==> src/rtl/mode_scheduler_pkg.sv <==
// Shared definitions for the watch mode scheduler.
// Holds the mode and state encodings, the LCD frame length, and the dip_sw decode.
package mode_scheduler_pkg;

    localparam logic [1:0] MODE_WATCH = 2'd0;
    localparam logic [1:0] MODE_SET   = 2'd1;
    localparam logic [1:0] MODE_ALARM = 2'd2;
    localparam logic [1:0] MODE_STOP  = 2'd3;

    // index_char of the last character in an LCD frame
    localparam int unsigned LCD_LAST_INDEX = 31;

    typedef enum logic [1:0] {
        StRun,
        StPending,
        StMask,
        StAlarm
    } state_e;

    // Only a single recognised switch selects a non-watch mode; anything else is watch.
    function automatic logic [1:0] decode_req(input logic [3:0] sw);
        logic [1:0] m;
        case (sw)
            4'b0001: m = MODE_SET;
            4'b0010: m = MODE_ALARM;
            4'b0100: m = MODE_STOP;
            default: m = MODE_WATCH;
        endcase
        return m;
    endfunction

endpackage

==> src/rtl/mode_sync_decode.sv <==
// Two-flop synchroniser for the raw dip_sw inputs followed by decode to a requested mode.
// Ports:
//   clk, rst : clock, asynchronous active-low reset
//   dip_sw   : raw mode-select switches
//   req      : requested mode decoded from the synchronised switches
module mode_sync_decode
    import mode_scheduler_pkg::*;
(
    input  logic       clk,
    input  logic       rst,
    input  logic [3:0] dip_sw,
    output logic [1:0] req
);

    logic [3:0] sync1_q;
    logic [3:0] sync2_q;

    always_ff @(posedge clk or negedge rst) begin
        if (!rst) begin
            sync1_q <= 4'b0000;
            sync2_q <= 4'b0000;
        end else begin
            sync1_q <= dip_sw;
            sync2_q <= sync1_q;
        end
    end

    assign req = decode_req(sync2_q);

endmodule

==> src/rtl/mode_scheduler.sv <==
// Decides which watch mode owns the LCD character stream and the push-switches.
// Mode changes commit only at an LCD frame end, switches are masked across a change until
// released, and a rising alarm_req pre-empts the display until acknowledged or timed out.
// Ports:
//   clk, rst                : clock, asynchronous active-low reset
//   dip_sw                  : raw mode-select switches
//   sw_in                   : debounced push-switch levels
//   en_1hz                  : one-cycle 1 Hz enable (alarm timeout tick)
//   en_clk, index_char      : LCD driver step enable and character index
//   alarm_req               : alarm-match level
//   data_mode0..data_mode3  : character from each mode
//   data_char               : character to the LCD driver
//   sw_mode0..sw_mode3      : switch levels routed to each mode
//   mode                    : committed mode
//   alarm_active, mode_busy : status (ALARM; PENDING or MASK)
module mode_scheduler
    import mode_scheduler_pkg::*;
#(
    parameter int unsigned LAST_INDEX    = LCD_LAST_INDEX,
    parameter int unsigned ALARM_TIMEOUT = 60
) (
    input  logic       clk,
    input  logic       rst,
    input  logic [3:0] dip_sw,
    input  logic [3:0] sw_in,
    input  logic       en_1hz,
    input  logic       en_clk,
    input  logic [4:0] index_char,
    input  logic       alarm_req,
    input  logic [7:0] data_mode0,
    input  logic [7:0] data_mode1,
    input  logic [7:0] data_mode2,
    input  logic [7:0] data_mode3,
    output logic [7:0] data_char,
    output logic [3:0] sw_mode0,
    output logic [3:0] sw_mode1,
    output logic [3:0] sw_mode2,
    output logic [3:0] sw_mode3,
    output logic [1:0] mode,
    output logic       alarm_active,
    output logic       mode_busy
);

    localparam int unsigned CntW = $clog2(ALARM_TIMEOUT + 1);
    localparam logic [CntW-1:0] CntMax = CntW'(ALARM_TIMEOUT);

    logic [1:0]      req;
    state_e          state_q, state_d;
    logic [1:0]      mode_q, mode_d;
    logic [CntW-1:0] cnt_q, cnt_d;
    logic            alarm_req_q;
    logic            alarm_rise;
    logic            frame_end;

    mode_sync_decode u_sync_decode (
        .clk    (clk),
        .rst    (rst),
        .dip_sw (dip_sw),
        .req    (req)
    );

    assign alarm_rise = alarm_req & ~alarm_req_q;
    assign frame_end  = en_clk && (index_char == 5'(LAST_INDEX));

    always_ff @(posedge clk or negedge rst) begin
        if (!rst) begin
            state_q     <= StRun;
            mode_q      <= MODE_WATCH;
            cnt_q       <= '0;
            alarm_req_q <= 1'b0;
        end else begin
            state_q     <= state_d;
            mode_q      <= mode_d;
            cnt_q       <= cnt_d;
            alarm_req_q <= alarm_req;
        end
    end

    always_comb begin
        state_d = state_q;
        mode_d  = mode_q;
        cnt_d   = cnt_q;
        if (alarm_rise && (state_q != StAlarm)) begin
            state_d = StAlarm;
            cnt_d   = '0;
        end else begin
            unique case (state_q)
                StRun: begin
                    if (req != mode_q) state_d = StPending;
                end
                StPending: begin
                    if (req == mode_q) begin
                        state_d = StRun;
                    end else if (frame_end) begin
                        mode_d  = req;
                        state_d = StMask;
                    end
                end
                StMask: begin
                    if (sw_in == 4'b0000) state_d = StRun;
                end
                StAlarm: begin
                    if (en_1hz && (cnt_q != CntMax)) cnt_d = cnt_q + CntW'(1);
                    // Acknowledge and timeout leave through the same path.
                    if ((|sw_in) || (cnt_d == CntMax)) begin
                        state_d = (req != mode_q) ? StPending : StMask;
                    end
                end
                default: state_d = StRun;
            endcase
        end
    end

    always_comb begin
        data_char    = data_mode0;
        sw_mode0     = 4'b0000;
        sw_mode1     = 4'b0000;
        sw_mode2     = 4'b0000;
        sw_mode3     = 4'b0000;
        alarm_active = (state_q == StAlarm);
        mode_busy    = (state_q == StPending) || (state_q == StMask);
        mode         = mode_q;

        if (state_q == StAlarm) begin
            data_char = data_mode2;
        end else begin
            case (mode_q)
                MODE_WATCH: data_char = data_mode0;
                MODE_SET:   data_char = data_mode1;
                MODE_ALARM: data_char = data_mode2;
                MODE_STOP:  data_char = data_mode3;
                default:    data_char = data_mode0;
            endcase
        end

        if (state_q == StRun) begin
            case (mode_q)
                MODE_WATCH: sw_mode0 = sw_in;
                MODE_SET:   sw_mode1 = sw_in;
                MODE_ALARM: sw_mode2 = sw_in;
                MODE_STOP:  sw_mode3 = sw_in;
                default:    sw_mode0 = sw_in;
            endcase
        end
    end

endmodule

==> config.mk <==
export PLATFORM = asap7
export DESIGN_NAME = mode_scheduler
export DESIGN_NICKNAME = d
export VERILOG_FILES = /design/src/rtl/mode_scheduler_pkg.sv /design/src/rtl/mode_sync_decode.sv /design/src/rtl/mode_scheduler.sv
export SDC_FILE = /design/constraint.sdc
export NUM_CORES = 1
export LEC_CHECK = 0
export ABC_AREA = 1
export BUFFER_PORTS_ARGS = -buffer_cell BUFx4_ASAP7_75t_R
export CORE_MARGIN = 1.5
export CORE_UTILIZATION = 45
export CORNER = BC
export CTS_CLUSTER_DIAMETER = 50
export DETAILED_ROUTE_END_ITERATION = 12
export PLACE_DENSITY_LB_ADDON = 0.25
export SLEW_MARGIN = 40
export SYNTH_ARGS = -nofsm -noshare
export SYNTH_HDL_FRONTEND = slang
export SYNTH_SLANG_ARGS = --single-unit
==> constraint.sdc <==
# times in ps, capacitances in fF
create_clock -name clk -period 480 [get_ports clk]
set_clock_uncertainty 5 [all_clocks]
set_input_delay 0 -clock clk [delete_from_list [all_inputs] [get_ports clk]]
set_output_delay 0 -clock clk [all_outputs]
set_load 10 [all_outputs]
# Word level (Yosys, flattened, before mapping)
# Cells that the tools add are included.
op_classes:
  n_mux: 24
  n_eq_ne: 19
  bitwise_logic: 4
  n_reduce_logical: 12
  n_addsub: 1
op_table:
  columns: ["op", "n"]
  rows:
  - ["2-to-1 mux 4 bit", 8]
  - ["case mux 8 bit (4 select lines)", 1]
  - ["2-to-1 mux 6 bit", 5]
  - ["2-to-1 mux 2 bit", 7]
  - ["== test 2 bit, second input constant", 4]
  - ["2-to-1 mux 8 bit", 1]
  - ["case mux 2 bit (4 select lines)", 1]
  - ["AND reduction 4 bit", 2]
  - ["adder 6 x 1 -> 6 bit, second input constant", 1]
  - ["== test 6 bit, second input constant", 1]
  - ["!= test 3 bit, second input constant", 2]
  - ["!= test 6 bit, second input constant", 1]
  - ["case mux 2 bit (3 select lines)", 1]
  - ["== test 5 bit, second input constant", 1]
  - ["== test 2 x 1 -> 1 bit, second input constant", 2]
  - ["== test 4 x 1 -> 1 bit, second input constant", 1]
  - ["== test 4 x 2 -> 1 bit, second input constant", 1]
  - ["== test 4 x 3 -> 1 bit, second input constant", 1]
  - ["zero test 2 bit", 2]
  - ["zero test 4 bit", 1]
  - ["!= test 4 bit, second input constant", 1]
  - ["OR reduction 4 bit", 1]
  - ["logical AND 1 bit", 3]
  - ["!= test 3 x 1 -> 1 bit, second input constant", 1]
  - ["other kinds (7)", 10]
totals:
  regBits: 19
  out_inout_bits: 28
  inputBits: 50
  word_cells: 66

# Longest topological paths before layout
# Gate-level depths: netlist of the first run.
depth:
  ltp_word: 10
  mapped_depth: 10
  ltp_nobuf: 9

# By module
# A second synthesis of the first run with hierarchy kept.
unflattened:
  hier_cells: 202
  hier_area_um2: 23.605
modules_own_cells:
  columns: ["module", "area_per_inst_um2", "seq_area_each_um2", "n_inst", "cells_each"]
  rows:
  - ["mode_scheduler", 19.435, 4.170, 1, 178]
  - ["mode_sync_decode", 4.170, 3.033, 1, 24]

# Worst setup path after synthesis of the first run
# OpenSTA, ideal clock, no wires.
synth_path:
  kind: "flip-flop to flip-flop"
  startpoint: "reg u_sync_decode.sync2_q[2]"
  endpoint: "reg state_q[1]"
  setup_time_ps: 15.0
  period_less_slack_ps: 196.9
  t_required_ps: 460.0
  path_buffers: 0
  t_arrival_ps: 177.0
  setup_slack_ps: 283.1
  path_stages_with_launch: 9
  path_cell_list: "DFFASRHQNx1 XOR2x1 NAND3x1 NAND2x2 AOI21x1 NAND3x1 NAND2x2 NOR3x1 NOR2x2"
synth_via:
  elab_chain_len: 7
  word_cells_on_any_way: 14
  cone_classes: "7 x eq/ne; 6 x mux; 1 x reduce/logical"
synth_lines:
  columns: ["element", "line_no", "rtl"]
  rows:
  - ["start: declaration", "mode_sync_decode.sv:16", "logic [3:0] sync2_q;"]
  - ["start signal: assignment", "mode_sync_decode.sv:24", "sync2_q <= sync1_q;"]
  - ["== test 4 x 3 -> 1 bit, or another cell as far along", "mode_scheduler_pkg.sv:23", "case (sw)"]
  - ["case mux 2 bit (3 select lines) (*)", "mode_scheduler_pkg.sv:23", null]
  - ["!= test 2 bit", "mode_scheduler.sv:89, mode_scheduler.sv:106", null]
  - ["2-to-1 mux 2 bit", "mode_scheduler.sv:106", "state_d = (req != mode_q) ? StPending : StMask;"]
  - ["2-to-1 mux 2 bit", "mode_scheduler.sv:105", "if ((|sw_in) || (cnt_d == CntMax)) begin"]
  - ["case mux 2 bit (4 select lines)", "mode_scheduler.sv:87", "unique case (state_q)"]
  - ["2-to-1 mux 2 bit", "mode_scheduler.sv:83", "if (alarm_rise && (state_q != StAlarm)) begin"]
  - ["end signal: assignment", "mode_scheduler.sv:67", "state_q <= StRun;"]
  - ["end signal: assignment", "mode_scheduler.sv:72", "state_q <= state_d;"]
  - ["end: declaration", "mode_scheduler.sv:48", "state_e state_q, state_d;"]
# Every way passes the cells marked *; elsewhere a longest branch is shown, timed or not. The select of a mux whose other input is x is not followed.
# A chain may end at the register's enable or synchronous reset.

# Worst setup path in the final report of the first run
layout_path:
  startpoint: "reg mode_q[0] (netlist: mode[0])"
  endpoint: "out data_char[5]"
layout_via:
  elab_chain_len: 3
  word_cells_on_any_way: 6
  cone_classes: "3 x eq/ne; 2 x mux; 1 x reduce/logical"
layout_lines:
  columns: ["element", "line_no", "rtl"]
  rows:
  - ["start: declaration", "mode_scheduler.sv:49", "logic [1:0] mode_q, mode_d;"]
  - ["start signal: assignment", "mode_scheduler.sv:73", "mode_q <= mode_d;"]
  - ["== test 2 bit, or another cell as far along", "mode_scheduler.sv:127", "case (mode_q)"]
  - ["case mux 8 bit (4 select lines) (*)", "mode_scheduler.sv:127", null]
  - ["2-to-1 mux 8 bit (*)", "mode_scheduler.sv:124", "if (state_q == StAlarm) begin"]
  - ["end: declaration", "mode_scheduler.sv:34", "output logic [7:0] data_char,"]
# Every way passes the cells marked *; elsewhere a longest branch is shown, timed or not.

==> results.sh, run 1 <==
export IMPL_run_status="finished, final reports clean"
export IMPL_synth_sequential_area_ratio_pct=29.4
export IMPL_worst_slew_pin_slew_ps=85.6
export IMPL_crit_reg2reg_launch="state_q[1]"
export IMPL_gr_total_overflow=0
export IMPL_postSynthCellCount=203
export IMPL_worstPathMaxFanout=12
export IMPL_floorplan_io_pins=78
export IMPL_cts_buffers_inserted=3
export IMPL_clock_tree_root_cell="BUFx2_ASAP7_75t_R"
export IMPL_htreeDepth=1
export IMPL_drtIter0Drc=53
export IMPL_final_antenna_diode_count=0
export IMPL_detailedPlacementHpwl_um=493
export IMPL_crit_path_end_kind="output pin"
export IMPL_post_route_drc_count=0
export IMPL_place_port_buffers=77
export IMPL_avgViaCountPerCell=5.74
export IMPL_setup_violations_final=0
export IMPL_min_from="en_1hz"
export IMPL_routabilityCongestion=0.511
export IMPL_clock_tree_buffer_depth=2
export IMPL_critPathLaunchType="flop"
export IMPL_cts_num_sinks=19
export IMPL_slowest_stage="DFFASRHQNx1_ASAP7_75t_R"
export IMPL_final_layout_size_suffix_gt1_share_pct=40.1
export IMPL_detail_route_wl_per_cell_um=1.59
export IMPL_number_of_nets_still_failing_antenna_checks_after_routing=0
export IMPL_route_final_wire_length_um=586
export IMPL_first_global_vias=1985
export IMPL_rsz0062_at_grt="false"
export IMPL_flow_area_growth_from_synthesis_pct=46.5
export IMPL_post_route_cell_area_sq_um=35.9
export IMPL_wl_m4_um=70
export IMPL_yosys_warnings=1
export IMPL_post_dp_cell_area_sq_um=34.0
export IMPL_grt_pass1_wl_um=958
export IMPL_power_static_leakage_uw=0.0209
export IMPL_postCtsHoldBufs=23
export IMPL_path_cells="NOR2x1, AO22x1, OA211x2, AO21x1, BUFx4"
export IMPL_fin_crit_sh_pct=52.8
export IMPL_drt_pass1_iter_count=2
export IMPL_grtUsageTotal_pct=6.72
export IMPL_routed_via_count=2118
export IMPL_maximum_capacitance_violations=0
export IMPL_cts_tree="built"
export IMPL_dr_wl_m3_um=242
export IMPL_postLayoutCoreUtil_pct=69.7
export IMPL_final_nets=368
export IMPL_post_cts_resized_instances=0
export IMPL_ir_worst_vdd_mv=2.43
export IMPL_rows=26
export IMPL_power_density_nw_per_um2=12900
export IMPL_die_height_um=10.4
export IMPL_timing_hold_worst_class="primary input to flop"
export IMPL_maxClockFrequency_mhz=3950
export IMPL_final_max_slew_violation_count=0
export IMPL_slew_limit_headroom_pct=73.3
export IMPL_start_util_pct=47.6
export IMPL_report_power_total_uw=463
export IMPL_wirelength_m2_um=250
export IMPL_die_area_sq_um=108
export IMPL_clk_pin_slew_worst_paths_ps=23
export IMPL_grt_start_max_net_pins=20
export IMPL_yosys_cell_types_count=32
export IMPL_worst_path_largest_cell_delay_ps=67
export IMPL_ys_ff_latch=19
export IMPL_hold_viol=0
export IMPL_worstSetupPathType="flop to output pin"
export IMPL_die_w_um=10.4
export IMPL_clkLatencyLatePin_ps=33
export IMPL_syn_avg_cell_area_sq_um=0.121
export IMPL_final_fill_count=295
export IMPL_timing_setup_tns_ps=0
export IMPL_core_area_sq_um=51.6
export IMPL_cp_startpoint="mode[0]"
export IMPL_timing_critical_path_arrival_ps=248
export IMPL_synth_cell_area_sq_um=24.5
export IMPL_timing_critical_path_required_ps=475
export IMPL_postCtsSetupRepairBufs=0
export IMPL_post_route_min_period_ps=253
-- cell usage in the layout (no fill, tap or decap) --
cell type,instances
OAI22x1_ASAP7_75t_R,7
AND3x1_ASAP7_75t_R,23
OAI21x1_ASAP7_75t_R,7
XNOR2x2_ASAP7_75t_R,2
AND2x2_ASAP7_75t_R,6
NOR2x1_ASAP7_75t_R,17
AO22x1_ASAP7_75t_R,1
BUFx4_ASAP7_75t_R,77
AO21x1_ASAP7_75t_R,2
NAND2x2_ASAP7_75t_R,3
XOR2x2_ASAP7_75t_R,2
AO32x1_ASAP7_75t_R,4
INVx3_ASAP7_75t_R,2
TIEHIx1_ASAP7_75t_R,19
OA211x2_ASAP7_75t_R,1
NOR3x1_ASAP7_75t_R,4
AND4x1_ASAP7_75t_R,1
XOR2x1_ASAP7_75t_R,2
BUFx2_ASAP7_75t_R,27
OA21x2_ASAP7_75t_R,1
OA22x2_ASAP7_75t_R,1
DFFASRHQNx1_ASAP7_75t_R,19
INVx1_ASAP7_75t_R,35
NAND3x1_ASAP7_75t_R,6
AND3x2_ASAP7_75t_R,1
OR2x2_ASAP7_75t_R,1
OR4x1_ASAP7_75t_R,1
NOR2x2_ASAP7_75t_R,3
AOI21x1_ASAP7_75t_R,12
NAND2x1_ASAP7_75t_R,30
-- stage by stage --
step	worst slack, ps	instances	hold WS, ps
global route	216	369	0.844
finish	227	369	1.26
detailed placement	259	342	1.29
CTS	225	369	0.496
floorplan	283	221	-21.9
global placement	263	342	1.26
-- final cells by class --
| class | instances | area (sq um) | area share, % |
|---|---|---|---|
| Multi-Input combinational cell | 138 | 14.9 | 41.4 |
| Timing Repair Buffer | 100 | 9.54 | 26.5 |
| Sequential cell | 19 | 7.20 | 20.0 |
| Inverter | 37 | 1.68 | 4.67 |
| Tap cell | 52 | 1.52 | 4.22 |
| Tie cell | 19 | 0.831 | 2.31 |
| Clock buffer | 4 | 0.292 | 0.811 |
-- registers in the layout (all words and copies together), names as in the netlist --
name and count:
state_q 2, cnt_q 6, u_sync_decode.sync2_q 4, u_sync_decode.sync1_q 4
alarm_req_q 1, mode 2
-- cells in the mapped netlist --
master,count,area [sq um]
AND3x1_ASAP7_75t_R,23,2.01
BUFx2_ASAP7_75t_R,5,0.365
AOI21x1_ASAP7_75t_R,12,1.40
INVx3_ASAP7_75t_R,2,0.146
NAND2x2_ASAP7_75t_R,3,0.437
OR4x1_ASAP7_75t_R,1,0.102
TIEHIx1_ASAP7_75t_R,1,0.0437
XOR2x1_ASAP7_75t_R,2,0.350
NOR3x1_ASAP7_75t_R,4,0.642
NOR2x2_ASAP7_75t_R,3,0.437
BUFx4f_ASAP7_75t_R,1,0.117
AND4x1_ASAP7_75t_R,1,0.102
OAI21x1_ASAP7_75t_R,7,0.816
AND3x2_ASAP7_75t_R,1,0.102
BUFx6f_ASAP7_75t_R,1,0.146
NAND2x1_ASAP7_75t_R,30,2.62
XOR2x2_ASAP7_75t_R,2,0.321
OA211x2_ASAP7_75t_R,1,0.117
XNOR2x2_ASAP7_75t_R,2,0.321
OAI22x1_ASAP7_75t_R,7,1.02
AND2x2_ASAP7_75t_R,6,0.525
INVx1_ASAP7_75t_R,35,1.53
DFFASRHQNx1_ASAP7_75t_R,19,7.20
AO22x1_ASAP7_75t_R,1,0.131
OA22x2_ASAP7_75t_R,1,0.146
AO32x1_ASAP7_75t_R,4,0.467
OR2x2_ASAP7_75t_R,1,0.0875
OA21x2_ASAP7_75t_R,1,0.102
NOR2x1_ASAP7_75t_R,17,1.49
AO21x1_ASAP7_75t_R,2,0.175
NAND3x1_ASAP7_75t_R,6,0.962
BUFx3_ASAP7_75t_R,1,0.0875
-- logic make-up after synthesis --
family	after synthesis	synth area share [%]
flip-flops	19	29.4
other	1	0.178
XOR/XNOR	6	4.04
buffers and inverters	45	9.75
AO/OA/AOI/OAI	36	17.8
AND/OR/NAND/NOR	96	38.8
-- layer usage --
metal	vias to the layer above	part of all wire [%]	track usage, %
M7	-	0	0
M6	0	0	0
M5	0	3.9	2.29
M4	19	12	2.22
M3	137	41	11.7
M2	1103	43	16.6
M1	859	-	-
-- worst paths after layout --
kind	endpoint	depth (start not counted)	slack (ps)
setup / recovery	data_char[5]	5	227
hold / removal	cnt_q[1]	4	1
setup reg to reg	state_q[1]	7	257
hold reg to reg	u_sync_decode.sync2_q[2]	1	27
max in group asynchronous	cnt_q[0]	4	451
min in group asynchronous	u_sync_decode.sync1_q[3]	4	5
-- worst max-delay path: cells and delay by family (launching register included) --
kind | cells | cell delay [ps]
and+or+nand+nor | 1 | 50
AOI/OAI and AO/OA | 3 | 71
DFF | 1 | 67
buffers and inverters | 1 | 25
-- report_power, final --
part / switching (uW) / internal, uW
sequential: 20.9 / 63.5
clock: 17.8 / 11.2
combinational: 224 / 125
Note: power is estimated with default switching activity, not from simulation.
==> inputs of run 2 (changes only) <==
- clock period: 480 -> 220 ps (I/O delays scaled with it)
==> run 2 against run 1 <==
Against the previous run: first-iteration DRC count increased by 15%; register-to-register slack got worse by 250 ps; final cell count increased by 3.3%; clock power increased by 120%; total power increased by 140%; die area unchanged; sequential cell count unchanged; critical path type unchanged; largest cell class unchanged; highest routed layer unchanged.
==> results.sh, run 2 (same netlist as run 1, synthesis figures left out) <==
export IMPL_run_status="finished, final reports clean"
export IMPL_routabilityCongestion=0.505
export IMPL_routed_via_count=2198
export IMPL_clock_tree_buffer_depth=2
export IMPL_place_port_buffers=77
export IMPL_critPathLaunchType="flop"
export IMPL_combPwrFrac_pct=78.4
export IMPL_core_area_sq_um=51.6
export IMPL_most_common_layout_cells="BUFx4_ASAP7_75t_R, INVx1_ASAP7_75t_R, NAND2x1_ASAP7_75t_R, BUFx2_ASAP7_75t_R, AND3x1_ASAP7_75t_R"
export IMPL_gr_total_overflow=0
export IMPL_clk_pin_slew_worst_paths_ps=24
export IMPL_fin_crit_sh_pct=96.1
export IMPL_path_cells="BUFx3, NOR2x1, BUFx6f, NAND2x1, AND3x1, OAI22x1, BUFx4f"
export IMPL_grtUsageTotal_pct=6.87
export IMPL_die_height_um=10.4
export IMPL_worstPathMaxFanout=8
export IMPL_postLayoutCoreUtil_pct=72.7
export IMPL_ir_worst_vdd_mv=6.34
export IMPL_number_of_nets_still_failing_antenna_checks_after_routing=0
export IMPL_pre_cts_setup_slack_ps=14.1
export IMPL_detail_route_wl_per_cell_um=1.60
export IMPL_clock_tree_root_cell="BUFx2_ASAP7_75t_R"
export IMPL_timing_critical_path_arrival_ps=206
export IMPL_cts_num_sinks=19
export IMPL_post_route_drc_count=0
export IMPL_flow_area_growth_from_synthesis_pct=52.7
export IMPL_cts_buffers_inserted=3
export IMPL_grt_pass1_wl_um=992
export IMPL_max_flop_register="cnt_q"
export IMPL_die_area_sq_um=108
export IMPL_avgViaCountPerCell=5.77
export IMPL_maxClockFrequency_mhz=4730
export IMPL_worstRegToRegCells=8
export IMPL_die_w_um=10.4
export IMPL_floorplan_io_pins=78
export IMPL_cts_tree="built"
export IMPL_route_final_wire_length_um=610
export IMPL_post_route_min_period_ps=211
export IMPL_start_util_pct=47.6
export IMPL_clkLatencyLatePin_ps=33
export IMPL_mostFrequentLayoutCell="BUFx4_ASAP7_75t_R"
export IMPL_rows=26
export IMPL_crit_path_end_kind="output pin"
export IMPL_number_of_flip_flops_under_the_largest_register_name=6
export IMPL_worstSetupPathType="flop to output pin"
export IMPL_min_delay_path_depth=4
export IMPL_drtIter0Drc=61
export IMPL_htreeDepth=1
export IMPL_report_power_total_uw=1100
export IMPL_switching_share_of_power_pct=54.9
export IMPL_detailedPlacementHpwl_um=506
export IMPL_slowest_stage="DFFASRHQNx1_ASAP7_75t_R"
export IMPL_power_density_nw_per_um2=29300
export IMPL_maximum_capacitance_violations=0
export IMPL_final_layout_size_suffix_gt1_share_pct=42.9
export IMPL_crit_reg2reg_launch="u_sync_decode.sync2_q[2]"
export IMPL_largest_registers="cnt_q: 6 flops, u_sync_decode.sync1_q: 4 flops, u_sync_decode.sync2_q: 4 flops"
export IMPL_cp_startpoint="mode[1]"
export IMPL_rsz0062_at_grt="false"
export IMPL_grt_start_max_net_pins=20
export IMPL_timing_critical_path_required_ps=215
export IMPL_internal_power_uw=494
export IMPL_final_fill_count=284
export IMPL_clock_power_share_pct=5.8
export IMPL_slew_limit_headroom_pct=80.8
export IMPL_p_sw_uw=602
export IMPL_final_antenna_diode_count=0
export IMPL_worst_slew_pin_slew_ps=61.3
export IMPL_power_static_leakage_uw=0.0223
export IMPL_drt_pass1_iter_count=2
export IMPL_final_critical_path_setup_slack_ps=8.52
export IMPL_final_max_slew_violation_count=0
export IMPL_hold_viol=0
export IMPL_worst_path_largest_cell_delay_ps=61
export IMPL_min_from="en_1hz"
export IMPL_final_nets=380
export IMPL_setup_violations_final=0
export IMPL_first_global_vias=2110
export IMPL_timing_hold_worst_class="primary input to flop"
export IMPL_share_of_power_burned_in_registers_pct=15.8
-- run 2: cell count changes in the layout (fill, tap and decap cells not counted), sizes merged --
cell  delta
BUF     +12
-- run 2: path summary, 6_finish.rpt --
check	to	slack, ps
max in group asynchronous	state_q[0]	189
min reg2reg	u_sync_decode.sync2_q[3]	27
max reg2reg	state_q[1]	10
min in group asynchronous	u_sync_decode.sync1_q[1]	5
max	data_char[3]	9
min	cnt_q[1]	1
-- run 2: metrics by stage --
step / cells / hold WS [ps] / area, sq um / TNS [ps]
final: 381 / 1.34 / 37.5 / 0
after global routing: 381 / 1.10 / 37.5 / 0
after CTS: 378 / 0.721 / 36.8 / -2.55
after detailed placement: 347 / 1.29 / 34.4 / 0
after global placement: 347 / 1.25 / 34.4 / 0
after floorplan: 221 / -21.9 / 25.3 / 0
-- run 2: cell type report --
type	instances	area [sq um]	area share, %
Multi-Input combinational cell	138	15.1	40.2
Timing Repair Buffer	112	10.9	29.0
Sequential cell	19	7.20	19.2
Inverter	37	1.68	4.48
Tap cell	52	1.52	4.05
Tie cell	19	0.831	2.22
Clock buffer	4	0.292	0.779
-- run 2: what timing repair did --
action	CTS	global route
resized for setup	1	13
hold buffers	23	0
endpoints found under the hold margin	24	0
pin swaps	0	1
endpoints found under the setup margin	8	8
setup buffers	4	3
gates cloned	0	0
-- run 2: per-layer routing --
metal	vias to the layer above	wire, um	GRT usage [%]
M1	884	-	-
M2	1149	234	16.1
M3	149	274	12.7
M4	16	87	2.88
M5	0	14	1.72
M6	0	0	0
M7	-	0	0
-- run 2: power by group through the flow --
stage	Sequential [uW]	Combinational, uW	Clock (uW)
2_1_floorplan	166	670	0
3_3_place_gp	188	779	0
3_5_place_dp	188	781	0
4_1_cts	175	821	64.0
5_1_grt	176	891	67.3
6_report	174	859	63.1
-- run 2: worst max-delay path, delay by kind of cell (launching register included) --
family | cells | cell delay [ps]
DFF | 1 | 61
buffers and inverters | 3 | 58
and+or+nand+nor | 3 | 40
AOI/OAI and AO/OA | 1 | 10
==> inputs of run 3 (changes only) <==
- HOLD_SLACK_MARGIN: not set -> 15.0
- PLACE_DENSITY: not set -> 0.78
- PLACE_DENSITY_LB_ADDON: 0.25 -> not set
==> run 3 against run 2 <==
Against the previous run: clock-buffer cell count is the same; global-route usage increased by 0.21 points; design area increased by 0.93%; clock power rose by 1%; largest power group unchanged; total power shrank 1.7%; non-clock buffer count grew 7; routed wire length increased by 1.1%; register-to-register slack about the same; highest routed layer unchanged; first-iteration DRC count shrank 13%.
==> results.sh, run 3 (same netlist as run 1, synthesis figures left out) <==
export IMPL_detail_route_wl_per_cell_um=1.59
export IMPL_detailedPlacementHpwl_um=500
export IMPL_wl_m4_um=71
export IMPL_max_flop_register="cnt_q"
export IMPL_post_route_min_period_ps=214
export IMPL_route_final_wire_length_um=617
export IMPL_largest_registers="cnt_q: 6 flops, u_sync_decode.sync1_q: 4 flops, u_sync_decode.sync2_q: 4 flops"
export IMPL_place_port_buffers=77
export IMPL_post_route_cell_area_sq_um=37.8
export IMPL_clkLatencyLatePin_ps=34
export IMPL_number_of_nets_still_failing_antenna_checks_after_routing=0
export IMPL_flow_area_growth_from_synthesis_pct=54.2
export IMPL_run_status="finished, final reports clean"
export IMPL_first_global_vias=2080
export IMPL_final_critical_path_setup_slack_ps=6.00
export IMPL_floorplan_io_pins=78
export IMPL_setup_violations_final=0
export IMPL_worstSetupPathType="flop to output pin"
export IMPL_maxClockFrequency_mhz=4670
export IMPL_gr_total_overflow=0
export IMPL_die_height_um=10.4
export IMPL_path_buf_inv=2
export IMPL_number_of_flip_flops_under_the_largest_register_name=6
export IMPL_worstPathMaxFanout=7
export IMPL_clock_tree_root_cell="BUFx2_ASAP7_75t_R"
export IMPL_worst_r2r_setup_slack_ps=11
export IMPL_post_dp_cell_area_sq_um=34.4
export IMPL_die_area_sq_um=108
export IMPL_dr_wl_m3_um=267
export IMPL_grtUsageTotal_pct=7.08
export IMPL_placed_cells_incl_taps=346
export IMPL_worst_slew_pin_slew_ps=59.7
export IMPL_avgViaCountPerCell=5.59
export IMPL_cp_top_family="flip-flops"
export IMPL_crit_path_end_kind="output pin"
export IMPL_final_antenna_diode_count=0
export IMPL_routed_via_count=2168
export IMPL_die_w_um=10.4
export IMPL_htreeDepth=1
export IMPL_timing_setup_tns_ps=0
export IMPL_fin_crit_sh_pct=97.3
export IMPL_post_route_drc_count=0
export IMPL_cts_tree="built"
export IMPL_rsz0062_at_grt="true"
export IMPL_critPathLaunchType="flop"
export IMPL_hold_viol=0
export IMPL_drt_pass1_iter_count=4
export IMPL_power_static_leakage_uw=0.0225
export IMPL_final_cell_count_no_fill=388
export IMPL_final_layout_size_suffix_gt1_share_pct=43.8
export IMPL_maximum_capacitance_violations=0
export IMPL_start_util_pct=47.6
export IMPL_power_density_nw_per_um2=28500
export IMPL_routabilityCongestion=0.505
export IMPL_path_cells="NOR2x2, INVx1, OA211x2, AO21x1, BUFx4"
export IMPL_most_common_layout_cells="BUFx4_ASAP7_75t_R, BUFx2_ASAP7_75t_R, INVx1_ASAP7_75t_R, NAND2x1_ASAP7_75t_R, AND3x1_ASAP7_75t_R"
export IMPL_rows=26
export IMPL_final_nets=387
export IMPL_ir_worst_vdd_mv=5.87
export IMPL_timing_critical_path_arrival_ps=209
export IMPL_clk_pin_slew_worst_paths_ps=23
export IMPL_grt_pass1_wl_um=1010
export IMPL_slowest_stage="DFFASRHQNx1_ASAP7_75t_R"
export IMPL_worst_path_largest_cell_delay_ps=58
export IMPL_cts_buffers_inserted=3
export IMPL_timing_hold_worst_class="primary input to flop"
export IMPL_mostFrequentLayoutCell="BUFx4_ASAP7_75t_R"
export IMPL_clock_tree_buffer_depth=2
export IMPL_wirelength_m2_um=260
export IMPL_grt_start_max_net_pins=20
export IMPL_final_max_slew_violation_count=0
export IMPL_holdWs_ps=15.5
export IMPL_timing_critical_path_required_ps=215
export IMPL_drtIter0Drc=53
export IMPL_pre_cts_setup_slack_ps=15.3
export IMPL_slew_limit_headroom_pct=81.3
export IMPL_cts_num_sinks=19
export IMPL_core_area_sq_um=51.6
[run 3: changes by cell type in the layout (fill, tap and decap cells not counted), moves of 4 or more]
cell / before / now
BUFx4_ASAP7_75t_R: 69 / 77
BUFx2_ASAP7_75t_R: 27 / 37
BUFx3_ASAP7_75t_R: 9 / 5
BUFx4f_ASAP7_75t_R: 8 / 0
[run 3: path summary, 6_finish.rpt]
path,start,to,depth (start not counted)
setup / recovery,state_q[0],data_char[5],5
hold / removal,index_char[1],state_q[1],6
setup reg to reg,u_sync_decode.sync2_q[2],state_q[1],8
hold reg to reg,u_sync_decode.sync1_q[0],u_sync_decode.sync2_q[0],1
max in group asynchronous,rst,u_sync_decode.sync2_q[0],5
min in group asynchronous,rst,u_sync_decode.sync1_q[2],5
[run 3: layer usage]
| metal | vias to the layer above | global-route usage (%) | share of wire, % |
|---|---|---|---|
| M1 | 898 | - | - |
| M2 | 1115 | 16.9 | 42 |
| M3 | 138 | 13.0 | 43 |
| M4 | 17 | 2.59 | 12 |
| M5 | 0 | 1.99 | 2.8 |
| M6 | 0 | 0 | 0 |
| M7 | - | 0 | 0 |
[run 3: area by class of cell]
cell class	instances	area, sq um
Multi-Input combinational cell	138	15.0
Fill cell	280	13.7
Timing Repair Buffer	119	11.3
Sequential cell	19	7.20
Inverter	37	1.68
Tap cell	52	1.52
Tie cell	19	0.831
Clock buffer	4	0.292
[run 3: tightest hold or removal path, delay by kind of cell]
kind | cells | cell delay (ps)
compound gates | 1 | 12
buf+inv | 1 | 15
simple gates | 4 | 40
[run 3: repair_timing]
item	4_1_cts	5_1_grt
gates resized for setup	1	3
hold buffers	33	0
setup buffers	4	1
setup endpoints to repair	8	8
endpoints found under the hold margin	30	0
[run 3: stage by stage]
step                      total power (uW)  util [%]
final                                 1080      73.3
after global routing                  1120      73.3
after CTS                             1070      72.9
after detailed placement               971      66.7
after global placement                 966      66.7
after floorplan                        835         -
[run 3: power breakdown]
group	leakage [uW]	total, uW	internal (uW)	switching (uW)
logic	0.0202	843	321	522
clock network	0.000174	63.9	24.4	39.5
registers	0.00219	171	138	32.1
